`config.mk`:
```
export PLATFORM = ihp-sg13g2
export DESIGN_NAME = axil_req_arbiter
export DESIGN_NICKNAME = d
export VERILOG_FILES = /design/src/rtl/axil_req_arbiter.sv
export SDC_FILE = /design/constraint.sdc
export NUM_CORES = 1
export LEC_CHECK = 0
export ABC_AREA = 0
export BUFFER_PORTS_ARGS = -buffer_cell sg13g2_buf_2
export CAP_MARGIN = 15
export CORE_ASPECT_RATIO = 0.6
export CORE_MARGIN = 24
export CORE_UTILIZATION = 45
export DETAILED_ROUTE_END_ITERATION = 8
export PLACE_DENSITY = 0.77
export SLEW_MARGIN = 20
export SYNTH_ARGS = -nofsm -noshare
export SYNTH_HDL_FRONTEND = slang
export SYNTH_SLANG_ARGS = --single-unit
export TNS_END_PERCENT = 10
```
`constraint.sdc`:
```
create_clock -name clk -period 1.1 [get_ports clk]
set_input_delay 0.275 -clock clk [delete_from_list [all_inputs] [get_ports clk]]
set_output_delay 0.275 -clock clk [all_outputs]
set_load 0.01 [all_outputs]
```
`src/rtl/axil_req_arbiter.sv`:
```
// Round-robin arbiter that funnels simple read/write commands from NUM_REQ
// requesters onto a single AXI4-Lite master port, one transaction at a time.
module axil_req_arbiter #(
    parameter int NUM_REQ    = 2,
    parameter int ADDR_WIDTH = 32,
    parameter int DATA_WIDTH = 32
) (
    input  logic                            clk,
    input  logic                            rst,
    input  logic [NUM_REQ-1:0]              req_valid,
    output logic [NUM_REQ-1:0]              req_ready,
    input  logic [NUM_REQ-1:0]              req_write,
    input  logic [NUM_REQ*ADDR_WIDTH-1:0]   req_addr,
    input  logic [NUM_REQ*DATA_WIDTH-1:0]   req_wdata,
    input  logic [NUM_REQ*DATA_WIDTH/8-1:0] req_wstrb,
    output logic [NUM_REQ-1:0]              rsp_valid,
    input  logic [NUM_REQ-1:0]              rsp_ready,
    output logic [DATA_WIDTH-1:0]           rsp_rdata,
    output logic [1:0]                      rsp_resp,
    output logic                            busy,
    output logic [ADDR_WIDTH-1:0]           m_AWADDR,
    output logic [2:0]                      m_AWPROT,
    output logic                            m_AWVALID,
    input  logic                            m_AWREADY,
    output logic [DATA_WIDTH-1:0]           m_WDATA,
    output logic [DATA_WIDTH/8-1:0]         m_WSTRB,
    output logic                            m_WVALID,
    input  logic                            m_WREADY,
    input  logic [1:0]                      m_BRESP,
    input  logic                            m_BVALID,
    output logic                            m_BREADY,
    output logic [ADDR_WIDTH-1:0]           m_ARADDR,
    output logic [2:0]                      m_ARPROT,
    output logic                            m_ARVALID,
    input  logic                            m_ARREADY,
    input  logic [DATA_WIDTH-1:0]           m_RDATA,
    input  logic [1:0]                      m_RRESP,
    input  logic                            m_RVALID,
    output logic                            m_RREADY
);
    localparam int GW = $clog2(NUM_REQ);
    localparam int SW = DATA_WIDTH / 8;

    typedef enum logic [2:0] {
        IDLE, WR_ADDR_DATA, WR_RESP, RD_ADDR, RD_DATA, RSP
    } state_t;

    state_t                  state;
    logic [GW-1:0]           last_grant;
    logic [GW-1:0]           grant;
    logic [GW-1:0]           next_grant;
    logic [GW-1:0]           hi_grant;
    logic [GW-1:0]           lo_grant;
    logic                    hi_found;
    logic                    found;
    logic [NUM_REQ-1:0]      grant_mask;
    logic                    sel_write;
    logic [ADDR_WIDTH-1:0]   sel_addr;
    logic [DATA_WIDTH-1:0]   sel_wdata;
    logic [SW-1:0]           sel_wstrb;
    logic [ADDR_WIDTH-1:0]   cmd_addr;
    logic [DATA_WIDTH-1:0]   cmd_wdata;
    logic [SW-1:0]           cmd_wstrb;

    // Round robin: lowest requester above last_grant wins, else the lowest overall.
    always_comb begin
        // NOTE: every variable gets a default up front so no path can infer a latch.
        hi_found  = 1'b0;
        found     = 1'b0;
        hi_grant  = '0;
        lo_grant  = '0;
        sel_write = 1'b0;
        sel_addr  = '0;
        sel_wdata = '0;
        sel_wstrb = '0;
        req_ready = '0;
        for (int i = NUM_REQ - 1; i >= 0; i--) begin
            if (req_valid[i]) begin
                found    = 1'b1;
                lo_grant = GW'(i);
                if (GW'(i) > last_grant) begin
                    hi_found = 1'b1;
                    hi_grant = GW'(i);
                end
            end
        end
        next_grant = hi_found ? hi_grant : lo_grant;
        for (int i = 0; i < NUM_REQ; i++) begin
            grant_mask[i] = (GW'(i) == grant);
            if (GW'(i) == next_grant) begin
                sel_write    = req_write[i];
                sel_addr     = req_addr[i*ADDR_WIDTH +: ADDR_WIDTH];
                sel_wdata    = req_wdata[i*DATA_WIDTH +: DATA_WIDTH];
                sel_wstrb    = req_wstrb[i*SW +: SW];
                req_ready[i] = (state == IDLE) && found;
            end
        end
    end

    always_ff @(posedge clk) begin
        // NOTE: non-blocking assignments so every register samples pre-edge values.
        if (rst) begin
            state      <= IDLE;
            last_grant <= GW'(NUM_REQ - 1);
            grant      <= '0;
            cmd_addr   <= '0;
            cmd_wdata  <= '0;
            cmd_wstrb  <= '0;
            m_AWVALID  <= 1'b0;
            m_WVALID   <= 1'b0;
            m_BREADY   <= 1'b0;
            m_ARVALID  <= 1'b0;
            m_RREADY   <= 1'b0;
            rsp_valid  <= '0;
            rsp_rdata  <= '0;
            rsp_resp   <= '0;
        end else begin
            case (state)
                IDLE: if (found) begin
                    grant     <= next_grant;
                    cmd_addr  <= sel_addr;
                    cmd_wdata <= sel_wdata;
                    cmd_wstrb <= sel_wstrb;
                    if (sel_write) begin
                        m_AWVALID <= 1'b1;
                        m_WVALID  <= 1'b1;
                        state     <= WR_ADDR_DATA;
                    end else begin
                        m_ARVALID <= 1'b1;
                        state     <= RD_ADDR;
                    end
                end
                WR_ADDR_DATA: begin
                    // AW and W complete independently; leave once neither is pending.
                    if (m_AWVALID && m_AWREADY) m_AWVALID <= 1'b0;
                    if (m_WVALID && m_WREADY) m_WVALID <= 1'b0;
                    if ((!m_AWVALID || m_AWREADY) && (!m_WVALID || m_WREADY)) begin
                        m_BREADY <= 1'b1;
                        state    <= WR_RESP;
                    end
                end
                WR_RESP: if (m_BVALID) begin
                    m_BREADY  <= 1'b0;
                    rsp_resp  <= m_BRESP;
                    rsp_rdata <= '0;
                    rsp_valid <= grant_mask;
                    state     <= RSP;
                end
                RD_ADDR: if (m_ARREADY) begin
                    m_ARVALID <= 1'b0;
                    m_RREADY  <= 1'b1;
                    state     <= RD_DATA;
                end
                RD_DATA: if (m_RVALID) begin
                    m_RREADY  <= 1'b0;
                    rsp_rdata <= m_RDATA;
                    rsp_resp  <= m_RRESP;
                    rsp_valid <= grant_mask;
                    state     <= RSP;
                end
                RSP: if (|(rsp_ready & grant_mask)) begin
                    rsp_valid  <= '0;
                    last_grant <= grant;
                    state      <= IDLE;
                end
                default: state <= IDLE;
            endcase
        end
    end

    assign busy     = (state != IDLE);
    assign m_AWADDR = cmd_addr;
    assign m_ARADDR = cmd_addr;
    assign m_WDATA  = cmd_wdata;
    assign m_WSTRB  = cmd_wstrb;
    assign m_AWPROT = 3'b000;
    assign m_ARPROT = 3'b000;
endmodule
```
==> impl_metrics.csv, run 1 <==
group,metric,value,unit
run_status,status,"finished, violations left",
run_status,violations,"fanout limit, setup timing",
place,post-dp-hpwl,27800,um
clock_tree,buffer_cell_driving_the_clock_tree_root,"sg13g2_buf_8",
floorplanning,nWellTaps,0,
power_and_ir_drop,static-leakage-power,442,nW
place,gp_congestion,0.641,
synth,area_of_the_mapped_netlist,10100,um2
clock_tree,cts_num_sinks,114,
routing,vias_per_cell,5.35,
floorplanning,die-area,39500,um2
global_route,first_global_vias,6533,
timing,final.setup.worst_slack,-212,ps
synth,seq_area_frac_synth,55.5,%
global_route,grt_max_degree,17,
routing,wl_per_cell,30.4,um
clock_tree,cts_max_level,5,
routing,drt.antenna.violating_nets,0,
routing,dr_total_vias,6118,
worst_setup_path,critPathLaunchType,"flop",
worst_setup_path,criticalPathCategory,"flop to output pin",
floorplanning,die_width,241,um
synth,dominantRegCellSynth,"sg13g2_dfrbpq_1",
synth,xor_and_xnor_area_share_after_synthesis,0,%
timing,final_hold_viol_count,0,
clock_tree,worstSkewPairLatency,370,ps
worst_setup_path,path_common_cell,"sg13g2_buf_8",
timing,final.min_clock_period,1310,ps
min_path,holdCritPathClass,"input pin to flop",
synth,synth_simple_gate_area_share,15.6,%
clock_tree,cts_tree,"done",
clock_tree,ctsLongestPathBuffers,3,
timing,setup_viol,66,
routing,initialDrtViolationCount,283,
worst_setup_path,cp_slowest_stage_delay,190,ps
floorplanning,design.portCount,335,
routing,drcViolationCount,0,
worst_setup_path,cp_max_fo,2,
worst_setup_path,timing.critical_path.slowest_stage_cell,"sg13g2_dfrbpq_2",
routing,drt_pass1_iterations,4,
clock_tree,cts_made_buffers,49,
layout,final_core_util,78.3,%
floorplanning,die-height,164,um
worst_setup_path,path_buf_inv,4,
floorplanning,placementRows,29,
synth,yosys_register_bits,114,
global_route,grt_antenna_before_repair,0,
layout,fillers,886,
layout,nets,1316,
synth,post_synth_mux_area_share,1.26,%
power_and_ir_drop,vdd_ir_drop_max,29.9,mV
worst_setup_path,worst-endpoint-required,820,ps
layout,antennaDiodeCount,0,
synth,synth_comb_area_leader,"compound AO/OA/AOI/OAI gates",
worst_setup_path,timing.critical_path.arrival,1040,ps
worst_setup_path,critical_path.reg2reg.startpoint,"state[1]",
timing,timing.clock.skew,13.0,ps
routing,drt_wl_total,34800,um
floorplanning,core-area,21200,um2
worst_setup_path,worst_path_dominant_cell_family,"buffers and inverters",
worst_setup_path,crit_path_start,"state[1]",
timing,max_clock_freq,0.762,GHz
global_route,grt_remaining_overflow,0,
timing,rsz0062_at_grt,"true",
timing,drv_fanout,1,
layout,post_route_cells_drive_above_1_share,41.8,%
synth,synthesized_area_fraction_occupied_by_ao_oa_aoi_and_oai_cells,18.2,%
synth,ys_types,33,
place,place_inst,1074,
synth,post_synth_inst_count,599,
power_and_ir_drop,power_density,1160,nW/um2
layout,layoutNonFillerInstCount,1143,
timing,tightestPinTransition,219,ps
timing,post-route-period-util,119,%
timing,worst_hold_slack,74.5,ps
floorplanning,start_util,47.6,%
place,port_buffers,328,
run,maxCapViolations,0,
layout,areaGrowthSynthToFinish,64.5,%
worst_setup_path,cp_cell_sequence,"nor3_2 > buf_2 > inv_2 > nor2_2 > buf_8 > buf_8",
timing,final_max_slew_viol_count,0,
min_path,hold_start,"m_AWREADY",
synth,postSynthAreaPerCell,16.8,um2
power_and_ir_drop,post-layout-total-power,19.2,mW
global_route,grt_usage,11.3,%
global_route,grt_pass1_wl,49900,um
worst_setup_path,end_kind,"output pin",
synth,ys_warn_count,1,
timing,slew_headroom,91.3,%
clock_tree,cts_hold_buffers,0,
clock_tree,clkTransAtPathRegs,20,ps
## stage by stage
stage                     area [um2]  worst slack (ps)  setup TNS [ps]
after CTS                      16400              -228           -7700
after global placement         14500             -55.8           -2390
final                          16600              -212           -3770
after floorplan                10900              42.1               0
after global routing           16600              -269           -9180
after detailed placement       14500              -102           -4020
## final cells by class
class | count | area [um2] | share of cell area (%)
flip-flops and latches | 114 | 5590 | 33.8
clock buffers | 49 | 1500 | 9.09
multi-input cells | 386 | 3600 | 21.7
tie cells | 120 | 871 | 5.26
clock inverters | 14 | 76.2 | 0.460
repair buffers | 454 | 4880 | 29.5
inverters | 6 | 36.3 | 0.219
## state kept, by name (all words and copies together), names as in the netlist, 2 cells and up
name	flops
m_WDATA	32
rsp_rdata	32
rsp_resp	2
m_WSTRB	4
state	3
m_ARADDR	32
rsp_valid	2
## synthesized netlist by cell type (2+ instances only)
| cell | instances | area, um2 |
|---|---|---|
| sg13g2_a221oi_1 | 4 | 58.1 |
| sg13g2_nor3_1 | 8 | 72.6 |
| sg13g2_nand3_1 | 34 | 308 |
| sg13g2_buf_2 | 20 | 181 |
| sg13g2_buf_8 | 7 | 165 |
| sg13g2_buf_1 | 53 | 385 |
| sg13g2_buf_4 | 11 | 160 |
| sg13g2_a21oi_1 | 108 | 980 |
| sg13g2_dfrbpq_1 | 114 | 5580 |
| sg13g2_nand2_1 | 106 | 769 |
| sg13g2_a21o_1 | 2 | 25.4 |
| sg13g2_and2_1 | 8 | 72.6 |
| sg13g2_nand2b_1 | 6 | 54.4 |
| sg13g2_a22oi_1 | 67 | 727 |
| sg13g2_nor2_1 | 14 | 102 |
| sg13g2_or2_1 | 2 | 18.1 |
| sg13g2_inv_1 | 4 | 21.8 |
| sg13g2_inv_2 | 2 | 14.5 |
| sg13g2_o21ai_1 | 5 | 45.4 |
| sg13g2_nor2_2 | 2 | 21.8 |
| sg13g2_mux2_1 | 7 | 127 |
| sg13g2_nor2b_1 | 4 | 36.3 |
## where the power goes
group | switching (mW) | internal [mW]
logic | 2.76 | 3.12
registers | 0.386 | 6.82
clock network | 1.75 | 4.34
total | 4.89 | 14.3
## layer usage
| metal | GRT usage [%] | up-vias | wire length (um) |
|---|---|---|---|
| Metal5 | 0 | - | 0 |
| Metal4 | 0.225 | 0 | 852 |
| Metal3 | 18.1 | 140 | 15200 |
| Metal2 | 28.3 | 2859 | 18700 |
| Metal1 | - | 3119 | - |
## layout by cell type, fill, tap and decap left out, types with 2 or more instances in the layout
master / netlist / final
sg13g2_buf_2: 20 / 349
sg13g2_tiehi: 1 / 114
sg13g2_dfrbpq_1: 114 / 111
sg13g2_nand2_1: 106 / 105
sg13g2_a21oi_1: 108 / 103
sg13g2_buf_8: 7 / 75
sg13g2_a22oi_1: 67 / 67
sg13g2_buf_1: 53 / 48
sg13g2_nand3_1: 34 / 34
sg13g2_buf_16: 0 / 21
sg13g2_inv_1: 4 / 18
sg13g2_nor2_1: 14 / 14
sg13g2_buf_4: 11 / 10
sg13g2_mux2_1: 7 / 7
sg13g2_and2_1: 8 / 6
sg13g2_nor3_1: 8 / 6
sg13g2_nand2b_1: 6 / 6
sg13g2_tielo: 1 / 6
sg13g2_o21ai_1: 5 / 5
sg13g2_a21oi_2: 0 / 5
sg13g2_nor2b_1: 4 / 4
sg13g2_a221oi_1: 4 / 4
sg13g2_nor3_2: 1 / 3
sg13g2_dfrbpq_2: 0 / 3
sg13g2_inv_2: 2 / 2
sg13g2_nand2_2: 1 / 2
sg13g2_nor2_2: 2 / 2
sg13g2_and2_2: 0 / 2
sg13g2_or2_1: 2 / 2
## kinds of logic after synthesis
logic type,count (synthesis)
mux,7
compound gates,186
flops,114
simple gates,193
buf+inv,97
other cells,2
## timing repair
item | in CTS | in global routing
setup endpoints to repair | 56 | 115
setup buffers | 10 | 1
pin swaps | 92 | 10
gates resized for setup | 32 | 24
## final timing paths
| kind | end | slack (ps) | cells after the start |
|---|---|---|---|
| worst max-delay path | req_ready[1] | -210 | 6 |
| worst min-delay path | m_AWVALID | 70 | 2 |
| worst max register to register | m_WDATA[17] | -190 | 9 |
| worst min register to register | rsp_rdata[5] | 290 | 2 |
Power figures use the tool's default switching activity.
==> run 2: changes to the inputs <==
- CORE_MARGIN: 24 -> default
- CORE_UTILIZATION: 45 -> 47
- PLACE_DENSITY: 0.77 -> 0.8
- clock period: 1.1 -> 1.4 ns (I/O delays scaled with it)
==> impl_metrics.csv, run 2 (same netlist as run 1, synthesis figures left out) <==
group,metric,value,unit
timing,rsz0062_at_grt,"true",
worst_setup_path,timing.critical_path.arrival,970,ps
place,post-dp-hpwl,25000,um
clock_tree,cts_made_buffers,49,
global_route,grt_max_degree,17,
timing,final_hold_viol_count,0,
routing,wl_per_cell,27.5,um
timing,tightestPinTransition,229,ps
floorplanning,placementRows,29,
worst_setup_path,critical_path.reg2reg.startpoint,"state[0]",
power_and_ir_drop,power_density,896,nW/um2
floorplanning,nWellTaps,0,
run_status,status,"finished, violations left",
worst_setup_path,cp_slowest_stage_delay,220,ps
layout,antennaDiodeCount,0,
routing,route.metal4.wl,784,um
timing,slew_headroom,90.9,%
worst_setup_path,critPathLaunchType,"flop",
timing,final.min_clock_period,1320,ps
layout,post_route_cells_drive_above_1_share,37.5,%
clock_tree,ctsLongestPathBuffers,3,
run_status,violations,"fanout limit",
layout,design_area,15500,um2
global_route,grt_usage,11.8,%
global_route,grt_antenna_before_repair,0,
clock_tree,buffer_cell_driving_the_clock_tree_root,"sg13g2_buf_8",
timing,max_clock_freq,0.757,GHz
routing,dr_total_vias,5934,
timing,post-route-period-util,94.3,%
layout,most-common-layout-cells,"sg13g2_buf_2, sg13g2_tiehi, sg13g2_dfrbpq_1, sg13g2_a21oi_1, sg13g2_nand2_1",
worst_setup_path,end_kind,"output pin",
routing,vias_per_cell,5.35,
clock_tree,cts_num_sinks,114,
clock_tree,cts_hold_buffers,0,
routing,drt.antenna.violating_nets,0,
floorplanning,design.portCount,335,
worst_setup_path,crit_path_start,"state[2]",
worst_setup_path,cp_cell_sequence,"nor3_2 > o21ai_1 > nor2_2 > buf_2",
floorplanning,start_util,48.7,%
routing,drcViolationCount,0,
clock_tree,clkTransAtPathRegs,20,ps
floorplanning,core-area,20700,um2
worst_setup_path,timing.critical_path.slowest_stage_cell,"sg13g2_dfrbpq_2",
routing,metal3_wirelength,13800,um
timing,fin_tns_setup,0,ps
clock_tree,worstSkewPairLatency,360,ps
routing,drt_wl_total,30500,um
place,post_dp_cell_area,13900,um2
worst_setup_path,worst-endpoint-required,1050,ps
place,port_buffers,328,
layout,areaGrowthSynthToFinish,54.4,%
worst_setup_path,r2r_setup_slack,120,ps
clock_tree,cts_max_level,5,
timing,drv_fanout,1,
worst_setup_path,capturing_point_of_the_worst_reg2reg_path,"rsp_rdata[5]",
clock_tree,cts_tree,"done",
power_and_ir_drop,static-leakage-power,447,nW
run,maxCapViolations,0,
routing,drt_pass1_iterations,5,
worst_setup_path,worstRegToRegCells,6,
min_path,holdCritPathClass,"input pin to flop",
timing,worst_hold_slack,148,ps
layout,layout_commonest_cell,"sg13g2_buf_2",
place,gp_congestion,0.622,
timing,timing.clock.skew,6.33,ps
global_route,grt_pass1_wl,44600,um
worst_setup_path,criticalPathCategory,"flop to output pin",
power_and_ir_drop,vdd_ir_drop_max,11.8,mV
worst_setup_path,cp_max_fo,7,
layout,nets,1282,
global_route,first_global_vias,6089,
floorplanning,die-height,148,um
timing,setup_viol,0,
routing,metal2Wirelength,15900,um
floorplanning,die_width,224,um
global_route,grt_remaining_overflow,0,
floorplanning,die-area,33200,um2
routing,initialDrtViolationCount,386,
timing,final_max_slew_viol_count,0,
worst_setup_path,cp-endpoint,"req_ready[0]",
## run 2: cell types whose count changed in the layout (fill, tap and decap cells not counted), sizes merged
cell / change
buf: -34
## run 2: worst min-delay path by stage
stage / cells past startpoint / to / start
after floorplan: 2 / m_ARVALID / m_ARVALID
after global placement: 2 / rsp_rdata[10] / rsp_rdata[10]
after detailed placement: 2 / rsp_rdata[10] / rsp_rdata[10]
after CTS: 2 / m_WVALID / m_WREADY
after global routing: 2 / m_AWVALID / m_AWREADY
final: 2 / m_AWVALID / m_AWREADY
## run 2: layout make-up
cell class | count | area, um2
inverter | 6 | 36.3
tie | 120 | 871
multi-input combinational | 386 | 3540
timing repair buffer | 420 | 3920
clock buffer | 49 | 1500
clock inverter | 14 | 76.2
fill | 934 | 5140
sequential | 114 | 5590
## run 2: per-layer routing
layer   part of all wire (%)  global-route usage (%)
Metal4                   2.6                   0.204
Metal3                    45                    19.2
Metal5                 0.098                       0
Metal2                    52                    29.1
## run 2: critical path: cells and delay by family (launching register included)
family | cells | cell delay [ps]
AOI/OAI and AO/OA | 1 | 110
buffers and inverters | 1 | 100
and+or+nand+nor | 2 | 190
DFF | 1 | 220
## run 2: through the flow
stage	setup WS (ps)	utilization (%)	cells	power, mW
4_1_cts	2.35	74.8	1102	13.9
5_1_grt	-18.6	75.1	1109	14.5
2_1_floorplan	213	-	717	7.63
3_3_place_gp	77.5	67.1	1038	9.03
6_report	79.1	75.1	1109	13.9
3_5_place_dp	36.7	67.1	1038	9.11
## run 2: timing repair
item                                    CTS  global route
gates resized for setup                   2             3
setup buffers                             1             7
pin swaps                                 1             3
endpoints found under the setup margin    2             2
## run 2: power breakdown
part           internal [mW]  switching, mW
clock                   3.41           1.33
combinational           1.60           1.91
sequential              5.36          0.312
==> run 3: changes to the inputs <==
- BUFFER_PORTS_ARGS: -buffer_cell sg13g2_buf_2 -> -buffer_cell sg13g2_buf_4
- CORE_ASPECT_RATIO: 0.6 -> 0.75
- CORE_MARGIN: default -> 18
==> impl_metrics.csv, run 3 (same netlist as run 1, synthesis figures left out) <==
group,metric,value,unit
worst_setup_path,cp_cell_sequence,"nor3_2 > inv_2 > nor2_2 > buf_8 > buf_4",
worst_setup_path,timing.critical_path.slowest_stage_cell,"sg13g2_dfrbpq_2",
global_route,grt_max_degree,17,
clock_tree,ctsLongestPathBuffers,3,
timing,tightestPinTransition,269,ps
run_status,status,"finished, violations left",
floorplanning,design.portCount,335,
layout,areaGrowthSynthToFinish,71.1,%
clock_tree,clkTransAtPathRegs,20,ps
worst_setup_path,cp_max_fo,3,
layout,antennaDiodeCount,0,
routing,wl_per_cell,30.9,um
timing,timing.clock.skew,6.15,ps
timing,final_max_slew_viol_count,0,
place,gp_congestion,0.556,
worst_setup_path,worst-endpoint-required,1050,ps
timing,final.min_clock_period,1350,ps
min_path,holdCritPathClass,"input pin to flop",
routing,drt.antenna.violating_nets,0,
routing,drcViolationCount,0,
timing,max_clock_freq,0.739,GHz
clock_tree,cts_max_level,5,
place,post-dp-hpwl,27400,um
clock_tree,buffer_cell_driving_the_clock_tree_root,"sg13g2_buf_8",
worst_setup_path,criticalPathCategory,"flop to output pin",
clock_tree,cts_hold_buffers,0,
worst_setup_path,timing.critical_path.arrival,1000,ps
power_and_ir_drop,static-leakage-power,415,nW
layout,most-common-layout-cells,"sg13g2_buf_4, sg13g2_tiehi, sg13g2_dfrbpq_1, sg13g2_a21oi_1, sg13g2_nand2_1",
clock_tree,worstSkewPairLatency,370,ps
routing,initialDrtViolationCount,421,
clock_tree,cts_made_buffers,49,
layout,post_route_cells_drive_above_1_share,38.0,%
worst_setup_path,worst_path_dominant_cell_family,"buffers and inverters",
routing,dr_total_vias,6186,
timing,setup_viol,0,
layout,layoutNonFillerInstCount,1105,
layout,fillers,813,
worst_setup_path,end_kind,"output pin",
routing,vias_per_cell,5.60,
timing,drv_fanout,1,
floorplanning,die-height,163,um
run,maxCapViolations,0,
place,place_inst,1034,
global_route,grt_pass1_wl,49500,um
routing,drt_pass1_iterations,4,
worst_setup_path,cp_slowest_stage_delay,190,ps
layout,layout_commonest_cell,"sg13g2_buf_4",
floorplanning,die_width,205,um
routing,drt_wl_total,34200,um
floorplanning,die-area,33400,um2
worst_setup_path,path_buf_inv,3,
global_route,grt_remaining_overflow,0,
global_route,grt_antenna_before_repair,0,
power_and_ir_drop,power_density,840,nW/um2
floorplanning,placementRows,33,
clock_tree,cts_num_sinks,114,
run_status,violations,"fanout limit",
global_route,first_global_vias,6269,
timing,final_hold_viol_count,0,
layout,nets,1278,
floorplanning,core-area,21000,um2
timing,slew_headroom,89.3,%
timing,post-route-period-util,96.7,%
global_route,grt_usage,13.5,%
timing,fin_tns_setup,0,ps
floorplanning,start_util,47.9,%
power_and_ir_drop,vdd_ir_drop_max,18.0,mV
worst_setup_path,critPathLaunchType,"flop",
place,port_buffers,328,
clock_tree,cts_tree,"done",
floorplanning,nWellTaps,0,
## run 3: where the power goes
group / switching [mW] / total [mW] / internal, mW
registers: 0.339 / 5.70 / 5.36
logic: 1.99 / 3.99 / 1.99
clock network: 1.37 / 4.78 / 3.41
total: 3.70 / 14.5 / 10.8
## run 3: path summary, 6_finish.rpt
check	cells after the start	slack (ps)	to	from
worst max-delay path	5	50	req_ready[1]	state[0]
worst min-delay path	2	150	m_AWVALID	m_AWREADY
worst max register to register	9	80	m_ARADDR[22]	state[0]
worst min register to register	2	290	rsp_rdata[15]	rsp_rdata[15]
## run 3: layout make-up
type | instances | area, um2 | area share (%)
Clock buffer | 49 | 1500 | 8.73
Inverter | 6 | 36.3 | 0.211
Clock inverter | 14 | 76.2 | 0.443
Multi-Input combinational cell | 386 | 3540 | 20.6
Timing Repair Buffer | 416 | 5600 | 32.5
Sequential cell | 114 | 5590 | 32.5
Tie cell | 120 | 871 | 5.06
## run 3: what timing repair did
item                                    CTS  global route
gates resized for setup                   3             8
pin swaps                                 2             2
endpoints found under the setup margin    3            23
setup buffers                             4             4
## run 3: routing by layer
layer   track usage, %  vias up  wire (um)
Metal1               -     3033          -
Metal2            36.1     2922      18300
Metal3            19.5      231      14200
Metal4           0.571        0       1680
Metal5               0        -          0
## run 3: stage by stage
stage	total power, mW	setup WS, ps	cell area [um2]	util, %	hold WS, ps
detailed placement	9.55	12.2	15500	74.0	291
floorplan	7.63	213	10900	-	295
finish	14.5	46.8	17200	81.9	149
CTS	14.4	5.64	17200	81.7	131
global route	15.0	-12.0	17200	81.9	122
global placement	9.40	69.4	15500	74.0	286
## run 3: worst reg2reg max path, stage delays in order (launching register included)
cell and delay [ps]:
sg13g2_dfrbpq_2 190, sg13g2_nor3_2 130, sg13g2_inv_2 60, sg13g2_nor2_2 80, sg13g2_buf_8 90, sg13g2_buf_2 140
sg13g2_buf_8 120, sg13g2_buf_2 140, sg13g2_a22oi_1 110, sg13g2_a21oi_1 130
